File: config.mk
export PLATFORM = asap7
export DESIGN_NAME = sdpram_arb_flat
export DESIGN_NICKNAME = d
export VERILOG_FILES = /design/src/rtl/mem_pkg.sv /design/src/rtl/sdpram_arb_if.sv /design/src/rtl/rr_arbiter.sv /design/src/rtl/sdpram_arb.sv /design/src/flat_wrapper.sv
export SDC_FILE = /design/constraint.sdc
export NUM_CORES = 1
export LEC_CHECK = 0
export BUFFER_PORTS_ARGS = -buffer_cell BUFx2_ASAP7_75t_R
export CORE_MARGIN = 1.5
export CORE_UTILIZATION = 36
export CORNER = TC
export CTS_CLUSTER_DIAMETER = 5
export DETAILED_ROUTE_END_ITERATION = 10
export GPL_TIMING_DRIVEN = 1
export HOLD_SLACK_MARGIN = 3.0
export PLACE_DENSITY = 0.8
export RECOVER_POWER = 100
export SKIP_LAST_GASP = 1
export SYNTH_ARGS = -nofsm -noshare
export SYNTH_HDL_FRONTEND = slang
export SYNTH_HIERARCHICAL = 1
export SYNTH_MINIMUM_KEEP_SIZE = 0
export SYNTH_SLANG_ARGS = --single-unit
File: constraint.sdc
# times in ps, capacitances in fF
create_clock -name clk -period 400 [get_ports clk]
set_input_delay 60 -clock clk [delete_from_list [all_inputs] [get_ports clk]]
set_output_delay 60 -clock clk [all_outputs]
set_load 1 [all_outputs]
File: src/rtl/mem_pkg.sv
// mem_pkg: shared memory-arbitration constants and types.
//   ptr_w(n)     : round-robin pointer width for n requesters ($clog2, minimum 1)
//   coll_policy_e: how a read that hits the same-cycle write address is handled
//   CollPolicy   : policy used by sdpram_arb
package mem_pkg;
  typedef enum logic {COLL_STALL_READ, COLL_READ_OLD} coll_policy_e;
  localparam coll_policy_e CollPolicy = COLL_STALL_READ;
  function automatic int ptr_w(int n);
    return (n < 2) ? 1 : $clog2(n);
  endfunction
endpackage

File: src/rtl/sdpram_arb_if.sv
// sdpram_arb_if: requester, response and RAM-side signals of sdpram_arb.
//   slave : arbiter view (takes requests and read data, drives ready/response/RAM controls)
//   master: requester/RAM-model view
interface sdpram_arb_if #(
  parameter int AddrBusWidth = 32,
  parameter int DataBusWidth = 32,
  parameter int NumReq       = 2
) ();
  logic [NumReq-1:0]              m_valid;
  logic [NumReq-1:0]              m_we;
  logic [NumReq*AddrBusWidth-1:0] m_addr;
  logic [NumReq*DataBusWidth-1:0] m_wdata;
  logic [NumReq-1:0]              m_ready;
  logic [NumReq-1:0]              rsp_valid;
  logic [DataBusWidth-1:0]        rsp_data;
  logic                           ram_rst;
  logic                           ram_we_a;
  logic [AddrBusWidth-1:0]        ram_addr_a;
  logic [DataBusWidth-1:0]        ram_wdata_a;
  logic                           ram_re_b;
  logic [AddrBusWidth-1:0]        ram_addr_b;
  logic [DataBusWidth-1:0]        ram_rdata_b;
  modport slave (
    input  m_valid, m_we, m_addr, m_wdata, ram_rdata_b,
    output m_ready, rsp_valid, rsp_data, ram_rst, ram_we_a, ram_addr_a, ram_wdata_a,
           ram_re_b, ram_addr_b
  );
  modport master (
    output m_valid, m_we, m_addr, m_wdata, ram_rdata_b,
    input  m_ready, rsp_valid, rsp_data, ram_rst, ram_we_a, ram_addr_a, ram_wdata_a,
           ram_re_b, ram_addr_b
  );
endinterface

File: src/rtl/rr_arbiter.sv
// rr_arbiter: round-robin arbiter with pointer register.
//   i_req    : request vector      o_found: some request present
//   i_accept : candidate was taken; advance pointer past it
//   o_idx    : candidate index     o_gnt  : one-hot candidate
module rr_arbiter
  import mem_pkg::*;
#(
  parameter int N = 2,
  localparam int PW = ptr_w(N)
) (
  input  logic          clk,
  input  logic          rst_n,
  input  logic [N-1:0]  i_req,
  input  logic          i_accept,
  output logic          o_found,
  output logic [PW-1:0] o_idx,
  output logic [N-1:0]  o_gnt
);
  logic [PW-1:0] r_ptr;
  logic [PW-1:0] w_j;
  always_comb begin
    o_found = 1'b0;
    o_idx   = '0;
    w_j     = '0;
    for (int k = 0; k < N; k++) begin
      w_j = PW'((int'(r_ptr) + k) % N);
      if (!o_found && i_req[w_j]) begin
        o_found = 1'b1;
        o_idx   = w_j;
      end
    end
  end
  assign o_gnt = o_found ? (N'(1) << o_idx) : '0;
  always_ff @(posedge clk or negedge rst_n)
    if (!rst_n) r_ptr <= '0;
    else if (i_accept) r_ptr <= PW'((int'(o_idx) + 1) % N);
endmodule

File: src/rtl/sdpram_arb.sv
// sdpram_arb: arbitrates NumReq requesters onto a simple dual-port RAM
// (port A write, port B read, 1-cycle read latency), one write and one read per cycle.
//   clk, rst_n : clock, async active-low reset
//   bus        : requests (m_*), responses (rsp_*), RAM controls (ram_*)
module sdpram_arb
  import mem_pkg::*;
#(
  parameter int AddrBusWidth = 32,
  parameter int DataBusWidth = 32,
  parameter int NumReq       = 2
) (
  input logic          clk,
  input logic          rst_n,
  sdpram_arb_if.slave  bus
);
  localparam int PW = ptr_w(NumReq);
  logic [AddrBusWidth-1:0] w_addr  [NumReq];
  logic [DataBusWidth-1:0] w_wdata [NumReq];
  logic [NumReq-1:0]       w_wgnt, w_rgnt;
  logic [PW-1:0]           w_widx, w_ridx, r_owner;
  logic                    w_wfound, w_rfound, w_wok, w_rok, w_coll, r_rsp;
  for (genvar i = 0; i < NumReq; i++) begin : g_unpack
    assign w_addr[i]  = bus.m_addr[i*AddrBusWidth +: AddrBusWidth];
    assign w_wdata[i] = bus.m_wdata[i*DataBusWidth +: DataBusWidth];
  end
  rr_arbiter #(.N(NumReq)) u_wr (
    .clk(clk), .rst_n(rst_n), .i_req(bus.m_valid & bus.m_we), .i_accept(w_wok),
    .o_found(w_wfound), .o_idx(w_widx), .o_gnt(w_wgnt)
  );
  rr_arbiter #(.N(NumReq)) u_rd (
    .clk(clk), .rst_n(rst_n), .i_req(bus.m_valid & ~bus.m_we), .i_accept(w_rok),
    .o_found(w_rfound), .o_idx(w_ridx), .o_gnt(w_rgnt)
  );
  // A read hitting the address being written this cycle waits one cycle so it sees the new data.
  assign w_coll = (CollPolicy == COLL_STALL_READ) && w_wfound && w_rfound &&
                  (w_addr[w_ridx] == w_addr[w_widx]);
  assign w_wok  = rst_n && w_wfound;
  assign w_rok  = rst_n && w_rfound && !w_coll;
  assign bus.m_ready     = (w_wok ? w_wgnt : '0) | (w_rok ? w_rgnt : '0);
  assign bus.ram_rst     = ~rst_n;
  assign bus.ram_we_a    = w_wok;
  assign bus.ram_addr_a  = w_addr[w_widx];
  assign bus.ram_wdata_a = w_wdata[w_widx];
  assign bus.ram_re_b    = w_rok;
  assign bus.ram_addr_b  = w_addr[w_ridx];
  always_ff @(posedge clk or negedge rst_n)
    if (!rst_n) begin
      r_rsp   <= 1'b0;
      r_owner <= '0;
    end else begin
      r_rsp <= w_rok;
      if (w_rok) r_owner <= w_ridx;
    end
  assign bus.rsp_valid = r_rsp ? (NumReq'(1) << r_owner) : '0;
  assign bus.rsp_data  = bus.ram_rdata_b;
endmodule

File: src/flat_wrapper.sv
// flat-port wrapper written by rule: the top's interface ports become plain ports
module sdpram_arb_flat import mem_pkg::*;
#(
  parameter int AddrBusWidth = 32,
  parameter int DataBusWidth = 32,
  parameter int NumReq       = 2
)
  (clk, rst_n, bus_m_valid, bus_m_we, bus_m_addr, bus_m_wdata, bus_ram_rdata_b, bus_m_ready, bus_rsp_valid, bus_rsp_data, bus_ram_rst, bus_ram_we_a, bus_ram_addr_a, bus_ram_wdata_a, bus_ram_re_b, bus_ram_addr_b);
  sdpram_arb_if #(.AddrBusWidth(AddrBusWidth), .DataBusWidth(DataBusWidth), .NumReq(NumReq)) bus_i ();
  input logic clk;
  input logic rst_n;
  input wire logic [$bits(bus_i.m_valid)-1:0] bus_m_valid;
  input wire logic [$bits(bus_i.m_we)-1:0] bus_m_we;
  input wire logic [$bits(bus_i.m_addr)-1:0] bus_m_addr;
  input wire logic [$bits(bus_i.m_wdata)-1:0] bus_m_wdata;
  input wire logic [$bits(bus_i.ram_rdata_b)-1:0] bus_ram_rdata_b;
  output wire logic [$bits(bus_i.m_ready)-1:0] bus_m_ready;
  output wire logic [$bits(bus_i.rsp_valid)-1:0] bus_rsp_valid;
  output wire logic [$bits(bus_i.rsp_data)-1:0] bus_rsp_data;
  output wire logic [$bits(bus_i.ram_rst)-1:0] bus_ram_rst;
  output wire logic [$bits(bus_i.ram_we_a)-1:0] bus_ram_we_a;
  output wire logic [$bits(bus_i.ram_addr_a)-1:0] bus_ram_addr_a;
  output wire logic [$bits(bus_i.ram_wdata_a)-1:0] bus_ram_wdata_a;
  output wire logic [$bits(bus_i.ram_re_b)-1:0] bus_ram_re_b;
  output wire logic [$bits(bus_i.ram_addr_b)-1:0] bus_ram_addr_b;
  assign bus_i.m_valid = bus_m_valid;
  assign bus_i.m_we = bus_m_we;
  assign bus_i.m_addr = bus_m_addr;
  assign bus_i.m_wdata = bus_m_wdata;
  assign bus_i.ram_rdata_b = bus_ram_rdata_b;
  assign bus_m_ready = bus_i.m_ready;
  assign bus_rsp_valid = bus_i.rsp_valid;
  assign bus_rsp_data = bus_i.rsp_data;
  assign bus_ram_rst = bus_i.ram_rst;
  assign bus_ram_we_a = bus_i.ram_we_a;
  assign bus_ram_addr_a = bus_i.ram_addr_a;
  assign bus_ram_wdata_a = bus_i.ram_wdata_a;
  assign bus_ram_re_b = bus_i.ram_re_b;
  assign bus_ram_addr_b = bus_i.ram_addr_b;
  sdpram_arb #(.AddrBusWidth(AddrBusWidth), .DataBusWidth(DataBusWidth), .NumReq(NumReq)) u_core (.clk(clk), .rst_n(rst_n), .bus(bus_i));
endmodule
==> summary.md, run 1 <==
| Metric | Value |
|---|---|
| Antenna-violating nets left | `0` |
| Syn_area_per_cell | `0.09468 sq um` |
| Most used standard cell by instance count after synthesis | `AND2x2` |
| Number of buffers on the longest clock path | `2` |
| Pin slew with the least headroom to its limit | `92.44 ps` |
| Core box area | `107.5 sq um` |
| M4 track demand over resource | `0.04176` |
| Ant. Diodes | `0` |
| Number of global-route vias before repair | `4,685` |
| Fin. Hold Viols | `0` |
| CTS tree | `built` |
| Final cell count without fillers | `717` |
| Data arrival time of the critical path | `380 ps` |
| Peak fanout along the critical path | `9` |
| Top cell type's share of synthesized area | `0.2381` |
| Ports placed on the boundary | `301` |
| Quantity of I/O buffers inserted on ports | `236` |
| R2R cell count | `13` |
| GR Util All Layers | `0.09582` |
| Crit Reg-Reg Endpoint | `u_core/u_rd/r_ptr` |
| Min cycle time layout | `440.4 ps` |
| Area grow syn2layout | `49.21%` |
| Starting utilization of the core area | `0.3691` |
| Fmax achieved | `2271 MHz` |
| Setup Skew | `1.591 ps` |
| Critical path launch point type | `register` |
| Async set-reset flop share out of synthesis | `1.000` |
| DIE WIDTH | `13.50 um` |
| Prevailing post-synth register cell | `DFFASRHQNx1` |
| Clock slew at reported path FFs | `10 ps` |
| Netlist cell types | `33` |
| Register area share after synthesis | `0.03822` |
| H-Tree Depth | `1` |
| Failing checks | `negative setup slack` |
| Cell type with the highest aggregate area in the netlist | `AND2x2` |
| Outcome | `finished, violations left` |
| First-pass GRT wire length | `2305 um` |
| Die area | `182.2 sq um` |
| Crit path to | `bus_m_ready[1]` |
| CTS Buf Count | `3` |
| Synth Cell Area | `39.67 sq um` |
| Rows | `38` |
| Worst min path class | `in -> async` |
| Crit path from | `u_core/u_rd/r_ptr` |
| LEAKAGE | `54.06 nW` |
| Post-synth top cells | `108 x AND2x2, 94 x AO21x1, 53 x BUFx2` |
| Library cell used as clock root buffer | `BUFx2` |
| Total gr overflow | `0` |
| Cell count after synthesis | `419` |
| Setup repair after global routing missed its margin | `yes` |
| Final period util | `1.101` |
| Worst VDD drop | `0.001643 V` |
| Final setup violation count | `3` |
| Internal reg-to-reg setup slack | `11 ps` |
| Filler Cells Inserted | `608` |
| Endpoint required time on the critical path | `340 ps` |
| Number of detailed-route iterations in the first pass | `2` |
| Yosys warnings | `35` |
| Flip-flop and latch count after synthesis | `4` |
| Half-perimeter wire length after placement | `1356 um` |
| Leading post-synthesis cells by cell area | `AND2x2 24%, AO21x1 21%, AO22x1 12%, BUFx2 9.7%, AOI22x1 6.2%` |
| Number of clock sinks | `4` |
| Clk Latency, worst-skew pair | `35 ps` |
| M2 GRT Util | `0.1944` |
| Number of design-rule violations left by the first detailed-router iteration | `62` |
| Relative slew slack | `0.7111` |
| Pre-CTS setup slack | `-36.33 ps` |
| Type of the worst setup path | `reg -> out` |
| PD cells | `3236 mW/mm^2` |
| Fraction of layout cells with a size suffix above 1 | `0.6537` |
| Count of max-cap constraint violations | `0` |
| Floorplan die height | `13.50 um` |
| CTS hold repair buffers | `0` |
| Final max-slew violation count | `0` |
| Launch point of the worst reg-to-reg path | `u_core/u_rd/r_ptr` |
| Mean routed wirelength per cell | `2.162 um` |
| Most crowded layer after global routing | `M2` |
| Post-route setup slack | `-40.39 ps` |
| Grt M3 use | `0.1784` |
| Number of DRC violations after detailed routing | `0` |
| Setup crit end kind | `primary output` |
| Final Wtd Congestion | `0.5501` |
| Worst hold slack after final layout | `23.32 ps` |
| DR vias | `4,827` |
| Post-detailed-routing wire length | `1550 um` |
| Total instance count after detailed placement | `703` |
| Per-cell via count in the routed design | `6.732` |
| Nets | `809` |
| Maximum number of pins on one net before global-route repair | `40` |
[through the flow]
stage	utilization	instance area (sq um)	TNS [ps]	total power (W)
final	0.5507	59.19	-107.9	0.0001916
after CTS	0.5467	58.76	-108.8	0.0001911
after floorplan	-	40.04	0	0.0001103
after global placement	0.5350	57.50	-89.04	0.0001722
after global routing	0.5507	59.19	-138.9	0.0002006
after detailed placement	0.5350	57.50	-111.6	0.0001743
[report_power, final]
part | internal, W | switching (W) | total, W
logic | 0.0000959 | 0.0000700 | 0.000166
clock network | 0.00000754 | 0.00000501 | 0.0000125
registers | 0.0000114 | 0.00000164 | 0.0000131
[worst min-delay path by stage]
stage	startpoint	endpoint	slack [ps]	depth (start not counted)
global placement	rst_n	u_core/u_wr/r_ptr	60	1
detailed placement	rst_n	u_core/u_wr/r_ptr	60	1
global route	rst_n	u_core/u_wr/r_ptr	21	1
CTS	rst_n	u_core/u_wr/r_ptr	22	1
floorplan	rst_n	u_core/r_owner	39	0
finish	rst_n	u_core/u_wr/r_ptr	23	1
[cells by family after synthesis]
family,share of synthesized area
compound gates,0.4351
simple gates,0.3036
buf+inv,0.1672
xor+xnor,0.05255
flops,0.03822
other cells,0.003308
[critical path: stages (launching register included)]
cell         delay (ps)
DFFASRHQNx1          70
NAND2x2              14
AND2x4               26
BUFx3                21
AND2x4               22
BUFx4f               26
AOI22x1              19
AND4x1               32
AND4x1               38
AOI21x1              19
AO32x1               34
BUFx3                19
[sequential cells by signal, indices dropped and copies added (netlist names)]
register,count
u_core/r_owner,1
u_core/u_rd/r_ptr,1
u_core/u_wr/r_ptr,1
u_core/r_rsp,1
[area by class of cell]
cell class,instances,area [sq um],area share
clock buffers,3,0.2187,0.003695
inverters,48,2.187,0.03695
multi-input cells,307,31.74,0.5362
flip-flops and latches,4,1.516,0.02562
well taps,76,2.216,0.03744
tie cells,4,0.1750,0.002956
repair buffers,275,21.14,0.3571
[repair_timing]
action | CTS | global route
setup buffers | 8 | 2
cloned | 0 | 1
setup endpoints to repair | 3 | 4
pin swaps | 15 | 15
resized for setup | 11 | 2
[layer usage]
metal	wire (um)	vias to the layer above	part of all wire
M7	0	-	0
M6	2	0	0.0013
M5	185	8	0.12
M4	185	220	0.12
M3	652	413	0.42
M2	524	2351	0.34
M1	-	1835	-
[cell usage in the layout, fill, tap and decap left out, types with 3 or more instances in the layout]
cell,count
AND2x2,105
AND2x4,6
AND4x1,4
AO21x1,94
AO22x1,35
AOI22x1,17
BUFx2,237
BUFx3,34
BUFx6f,5
DFFASRHQNx1,4
INVx1,46
OA21x2,3
OAI21x1,3
TIEHIx1,4
XOR2x2,11
Note: power is estimated with default switching activity, not from simulation.
==> run 2: changes to the inputs <==
==> constraint.sdc (replaced) <==
# times in ps, capacitances in fF
create_clock -name clk -period 400 [get_ports clk]
set_input_delay 60 -clock clk [delete_from_list [all_inputs] [get_ports clk]]
set_output_delay 60 -clock clk [all_outputs]
set_load 10 [all_outputs]
==> run 2 against run 1 <==
The flow still finishes with violations (negative setup slack). Setup slack got worse by 16 ps. Wire length is 0.39% lower. Via count shrank 4.7%.
==> summary.md, run 2 (synthesized netlist as in run 1, its figures left out) <==
| Metric | Value |
|---|---|
| CTS Buf Count | `3` |
| Relative slew slack | `0.6603` |
| Failing checks | `negative setup slack` |
| Total gr overflow | `0` |
| Most frequent cells in the layout | `237 x BUFx2, 100 x AND2x2, 88 x AO21x1` |
| Outcome | `finished, violations left` |
| Number of detailed-route iterations in the first pass | `3` |
| DIE WIDTH | `13.50 um` |
| GR Util All Layers | `0.09662` |
| Post-route setup slack | `-56.27 ps` |
| Total negative setup slack | `-152.0 ps` |
| Nets | `803` |
| Fin. Hold Viols | `0` |
| Setup crit end kind | `primary output` |
| Final setup violation count | `3` |
| PD cells | `4778 mW/mm^2` |
| Die area | `182.2 sq um` |
| First-pass GRT wire length | `2314 um` |
| Core box area | `107.5 sq um` |
| CTS tree | `built` |
| Final Wtd Congestion | `0.5694` |
| Worst hold slack after final layout | `24.59 ps` |
| Total instance count after detailed placement | `702` |
| LEAKAGE | `54.02 nW` |
| Most frequent standard cell in the layout excluding fill and tap cells | `BUFx2` |
| Number of global-route vias before repair | `4,512` |
| Filler Cells Inserted | `601` |
| Launch point of the worst reg-to-reg path | `u_core/u_wr/r_ptr` |
| Area grow syn2layout | `48.70%` |
| Maximum single-stage delay on the critical path | `74 ps` |
| Slowest library cell on the worst path | `DFFASRHQNx1` |
| Data arrival time of the critical path | `396 ps` |
| Crit Reg-Reg Endpoint | `u_core/r_owner` |
| CP Cell Sequence | `NAND2x2, AND2x4, INVx4, AND2x4, BUFx3, AOI22x1, AND5x1, AND4x1, AOI21x1, AO32x2, BUFx6f` |
| Worst min path class | `in -> async` |
| Fmax achieved | `2192 MHz` |
| Ports placed on the boundary | `301` |
| Clock slew at reported path FFs | `9 ps` |
| Setup Skew | `1.100 ps` |
| Count of max-cap constraint violations | `0` |
| Crit path from | `u_core/u_wr/r_ptr` |
| Worst VDD drop | `0.002132 V` |
| Fraction of layout cells with a size suffix above 1 | `0.6646` |
| Internal reg-to-reg setup slack | `8 ps` |
| Ant. Diodes | `0` |
| Starting utilization of the core area | `0.3691` |
| Maximum number of pins on one net before global-route repair | `44` |
| Pin slew with the least headroom to its limit | `108.7 ps` |
| Mean routed wirelength per cell | `2.172 um` |
| Setup repair after global routing missed its margin | `yes` |
| Antenna-violating nets left | `0` |
| Min cycle time layout | `456.3 ps` |
| DR vias | `4,601` |
| Floorplan die height | `13.50 um` |
| Endpoint required time on the critical path | `340 ps` |
| H-Tree Depth | `1` |
| Final cell count without fillers | `711` |
| CTS hold repair buffers | `0` |
| Half-perimeter wire length after placement | `1368 um` |
| R2R cell count | `13` |
| Number of DRC violations after detailed routing | `0` |
| Most numerous cell on the critical path | `AND2x4` |
| Number of clock sinks | `4` |
| Type of the worst setup path | `reg -> out` |
| Library cell used as clock root buffer | `BUFx2` |
| Per-cell via count in the routed design | `6.471` |
| Critical path launch point type | `register` |
| Rows | `38` |
| Final max-slew violation count | `0` |
| Post-detailed-routing wire length | `1544 um` |
| Number of design-rule violations left by the first detailed-router iteration | `57` |
| Clk Latency, worst-skew pair | `34 ps` |
| Peak fanout along the critical path | `7` |
| Number of buffers on the longest clock path | `2` |
| Final period util | `1.141` |
| Quantity of I/O buffers inserted on ports | `236` |
[run 2: stage by stage]
stage          setup slack, ps  total power [W]  cell area, sq um  utilization
2_1_floorplan           -78.23        0.0002208             40.26            -
3_3_place_gp            -53.67        0.0002655             57.82       0.5380
3_5_place_dp            -59.26        0.0002673             57.82       0.5380
4_1_cts                 -54.38        0.0002821             58.71       0.5463
5_1_grt                 -67.73        0.0002911             58.99       0.5488
6_report                -56.27        0.0002819             58.99       0.5488
[run 2: area by class of cell]
| class | count | area (sq um) | share of cell area |
|---|---|---|---|
| clock buffer | 3 | 0.2187 | 0.003707 |
| inverter | 48 | 2.187 | 0.03707 |
| sequential | 4 | 1.516 | 0.02570 |
| multi-input combinational | 306 | 32.00 | 0.5425 |
| timing repair buffer | 270 | 20.67 | 0.3505 |
| tap | 76 | 2.216 | 0.03757 |
| tie | 4 | 0.1750 | 0.002966 |
[run 2: routing by layer]
layer / vias to the layer above / wire, um / part of all wire / track usage
M7: - / 0 / 0 / 0
M4: 149 / 222 / 0.14 / 0.04722
M2: 2287 / 546 / 0.35 / 0.1975
M6: 0 / 0 / 0 / 0.0003427
M3: 335 / 676 / 0.44 / 0.1934
M5: 8 / 99 / 0.064 / 0.03257
M1: 1822 / - / - / -
[run 2: worst max path at each step]
stage | to | slack [ps] | cells after the start
6_report | bus_m_ready[1] | -56 | 11
5_1_grt | bus_m_ready[1] | -68 | 11
4_1_cts | bus_m_ready[1] | -54 | 11
3_5_place_dp | bus_m_ready[0] | -59 | 13
3_3_place_gp | bus_m_ready[0] | -54 | 13
2_1_floorplan | bus_m_ready[0] | -78 | 11
[run 2: where the power goes]
part / internal, W / switching [W]
logic: 0.0000966 / 0.000160
registers: 0.0000114 / 0.00000175
clock network: 0.00000752 / 0.00000462
[run 2: repair_timing]
item / 4_1_cts / 5_1_grt
endpoints found under the hold margin: 0 / 0
setup buffers: 3 / 3
resized for setup: 15 / 1
pin swaps: 3 / 0
setup endpoints to repair: 3 / 3
[run 2: critical path: cells and delay by family, from the launching register on]
family,cells,cell delay [ps]
simple gates,5,149
buf+inv,3,58
flops,1,74
compound gates,3,75
==> run 3: changes to the inputs <==
==> constraint.sdc (replaced) <==
# times in ps, capacitances in fF
create_clock -name clk -period 400 [get_ports clk]
set_input_delay 0 -clock clk [delete_from_list [all_inputs] [get_ports clk]]
set_output_delay 0 -clock clk [all_outputs]
set_load 10 [all_outputs]
==> run 3 against run 2 <==
The flow now finishes without violations. Die area unchanged. Non-clock buffer count up 26. Sequential power about the same. Via count up 6.0%. Sequential share of layout area down 0.082 points. Clock skew up 0.18 ps. Count of clock-buffer cells in the layout unchanged. Maximum frequency up 17%. Setup slack better by 65 ps. Critical path depth unchanged. Largest cell class unchanged. Largest power group unchanged.
==> summary.md, run 3 (synthesized netlist as in run 1, its figures left out) <==
| Metric | Value |
|---|---|
| Outcome | `complete, no violations` |
| Core box area | `107.5 sq um` |
| Peak fanout along the critical path | `9` |
| Setup Skew | `1.283 ps` |
| Library cell used as clock root buffer | `BUFx2` |
| Most frequent standard cell in the layout excluding fill and tap cells | `BUFx2` |
| LEAKAGE | `55.59 nW` |
| Critical path launch point type | `register` |
| Final setup violation count | `0` |
| Antenna-violating nets left | `0` |
| Ports placed on the boundary | `301` |
| Floorplan die height | `13.50 um` |
| Most frequent cells in the layout | `272 x BUFx2, 103 x AND2x2, 88 x AO21x1` |
| Nets | `830` |
| Mean routed wirelength per cell | `2.203 um` |
| Starting utilization of the core area | `0.3691` |
| Min cycle time layout | `390.9 ps` |
| Pin slew with the least headroom to its limit | `83.11 ps` |
| M3 Routed Length | `682 um` |
| Worst VDD drop | `0.002584 V` |
| Area grow syn2layout | `53.62%` |
| Count of max-cap constraint violations | `0` |
| First-pass GRT wire length | `2397 um` |
| Endpoint required time on the critical path | `400 ps` |
| Fraction of layout cells with a size suffix above 1 | `0.6767` |
| Quantity of I/O buffers inserted on ports | `236` |
| Post-detailed-routing wire length | `1626 um` |
| Clk Latency, worst-skew pair | `34 ps` |
| Final max-slew violation count | `0` |
| Final standard cell area without fillers | `60.94 sq um` |
| M2 Wirelength | `543 um` |
| PD cells | `5019 mW/mm^2` |
| Relative slew slack | `0.7403` |
| GR Util All Layers | `0.09941` |
| Total instance count after detailed placement | `684` |
| Number of clock sinks | `4` |
| Fmax achieved | `2558 MHz` |
| Worst hold slack after final layout | `17.13 ps` |
| Fin. Hold Viols | `0` |
| Type of the worst setup path | `reg -> out` |
| Ant. Diodes | `0` |
| Final core utilization | `0.5670` |
| Rows | `38` |
| M4 wirelength from detailed routing | `224 um` |
| Total gr overflow | `0` |
| Final cell count without fillers | `738` |
| Filler Cells Inserted | `574` |
| Number of global-route vias before repair | `4,866` |
| Data arrival time of the critical path | `391 ps` |
| Number of buffers on the longest clock path | `2` |
| H-Tree Depth | `1` |
| Number of DRC violations after detailed routing | `0` |
| Dpl cell area | `55.94 sq um` |
| Die area | `182.2 sq um` |
| Half-perimeter wire length after placement | `1286 um` |
| Setup crit end kind | `primary output` |
| Final period util | `0.9774` |
| Per-cell via count in the routed design | `6.608` |
| Number of design-rule violations left by the first detailed-router iteration | `59` |
| Worst min path class | `in -> async` |
| Final Wtd Congestion | `0.5549` |
| CTS Buf Count | `3` |
| Maximum number of pins on one net before global-route repair | `36` |
| DR vias | `4,877` |
| Number of detailed-route iterations in the first pass | `4` |
| Clock slew at reported path FFs | `9 ps` |
| CTS tree | `built` |
| Total negative setup slack | `0 ps` |
| DIE WIDTH | `13.50 um` |
## run 3: layer usage
metal  global-route usage  up-vias  part of all wire
M7                      0        -                 0
M6                      0        0                 0
M5                0.05121        2              0.11
M4                0.04788      172              0.14
M3                 0.1896      484              0.42
M2                 0.1997     2342              0.33
M1                      -     1877                 -
## run 3: timing repair
item	CTS	global route
resized for setup	14	9
setup buffers	6	8
endpoints found under the hold margin	36	0
cloned	1	1
pin swaps	4	8
endpoints found under the setup margin	3	3
hold buffers	35	0
## run 3: where the power goes
group / internal, W / total [W] / switching [W]
combinational: 0.000101 / 0.000281 / 0.000180
sequential: 0.0000114 / 0.0000129 / 0.00000151
clock: 0.00000752 / 0.0000120 / 0.00000444
total: 0.000120 / 0.000306 / 0.000186
## run 3: stage by stage
step | power [W] | setup slack [ps]
6_report | 0.0003059 | 9.051
5_1_grt | 0.0003146 | -2.892
4_1_cts | 0.0003028 | 0.3121
3_5_place_dp | 0.0002610 | -3.882
2_1_floorplan | 0.0002204 | -13.45
3_3_place_gp | 0.0002596 | 1.341
## run 3: worst max-delay path, cell delays in order (launching register included)
cell,delay [ps]
DFFASRHQNx1,66
NAND2x2,14
AND2x4,25
BUFx12f,20
AND2x2,21
AO21x2,27
XOR2x2,27
OR5x1,50
NOR3x1,18
AOI21x1,19
AO32x2,42
BUFx6f,24
## run 3: cell type report
| cell class | count | area, sq um | share of cell area |
|---|---|---|---|
| Clock buffer | 3 | 0.2187 | 0.003589 |
| Inverter | 48 | 2.202 | 0.03612 |
| Multi-Input combinational cell | 307 | 31.97 | 0.5246 |
| Sequential cell | 4 | 1.516 | 0.02488 |
| Tie cell | 4 | 0.1750 | 0.002871 |
| Tap cell | 76 | 2.216 | 0.03636 |
| Timing Repair Buffer | 296 | 22.64 | 0.3715 |
## run 3: path summary, 6_finish.rpt
| kind | from | endpoint | slack [ps] | cells after the start |
|---|---|---|---|---|
| max | u_core/u_wr/r_ptr | bus_m_ready[1] | 9 | 11 |
| min | rst_n | u_core/u_rd/r_ptr | 17 | 4 |
| max reg2reg | u_core/u_wr/r_ptr | u_core/u_rd/r_ptr | 35 | 12 |
| min reg2reg | u_core/r_owner | u_core/r_owner | 62 | 1 |
| max in group asynchronous | rst_n | u_core/r_rsp | 364 | 4 |
| min in group clk | bus_m_we[1] | u_core/u_wr/r_ptr | 21 | 4 |
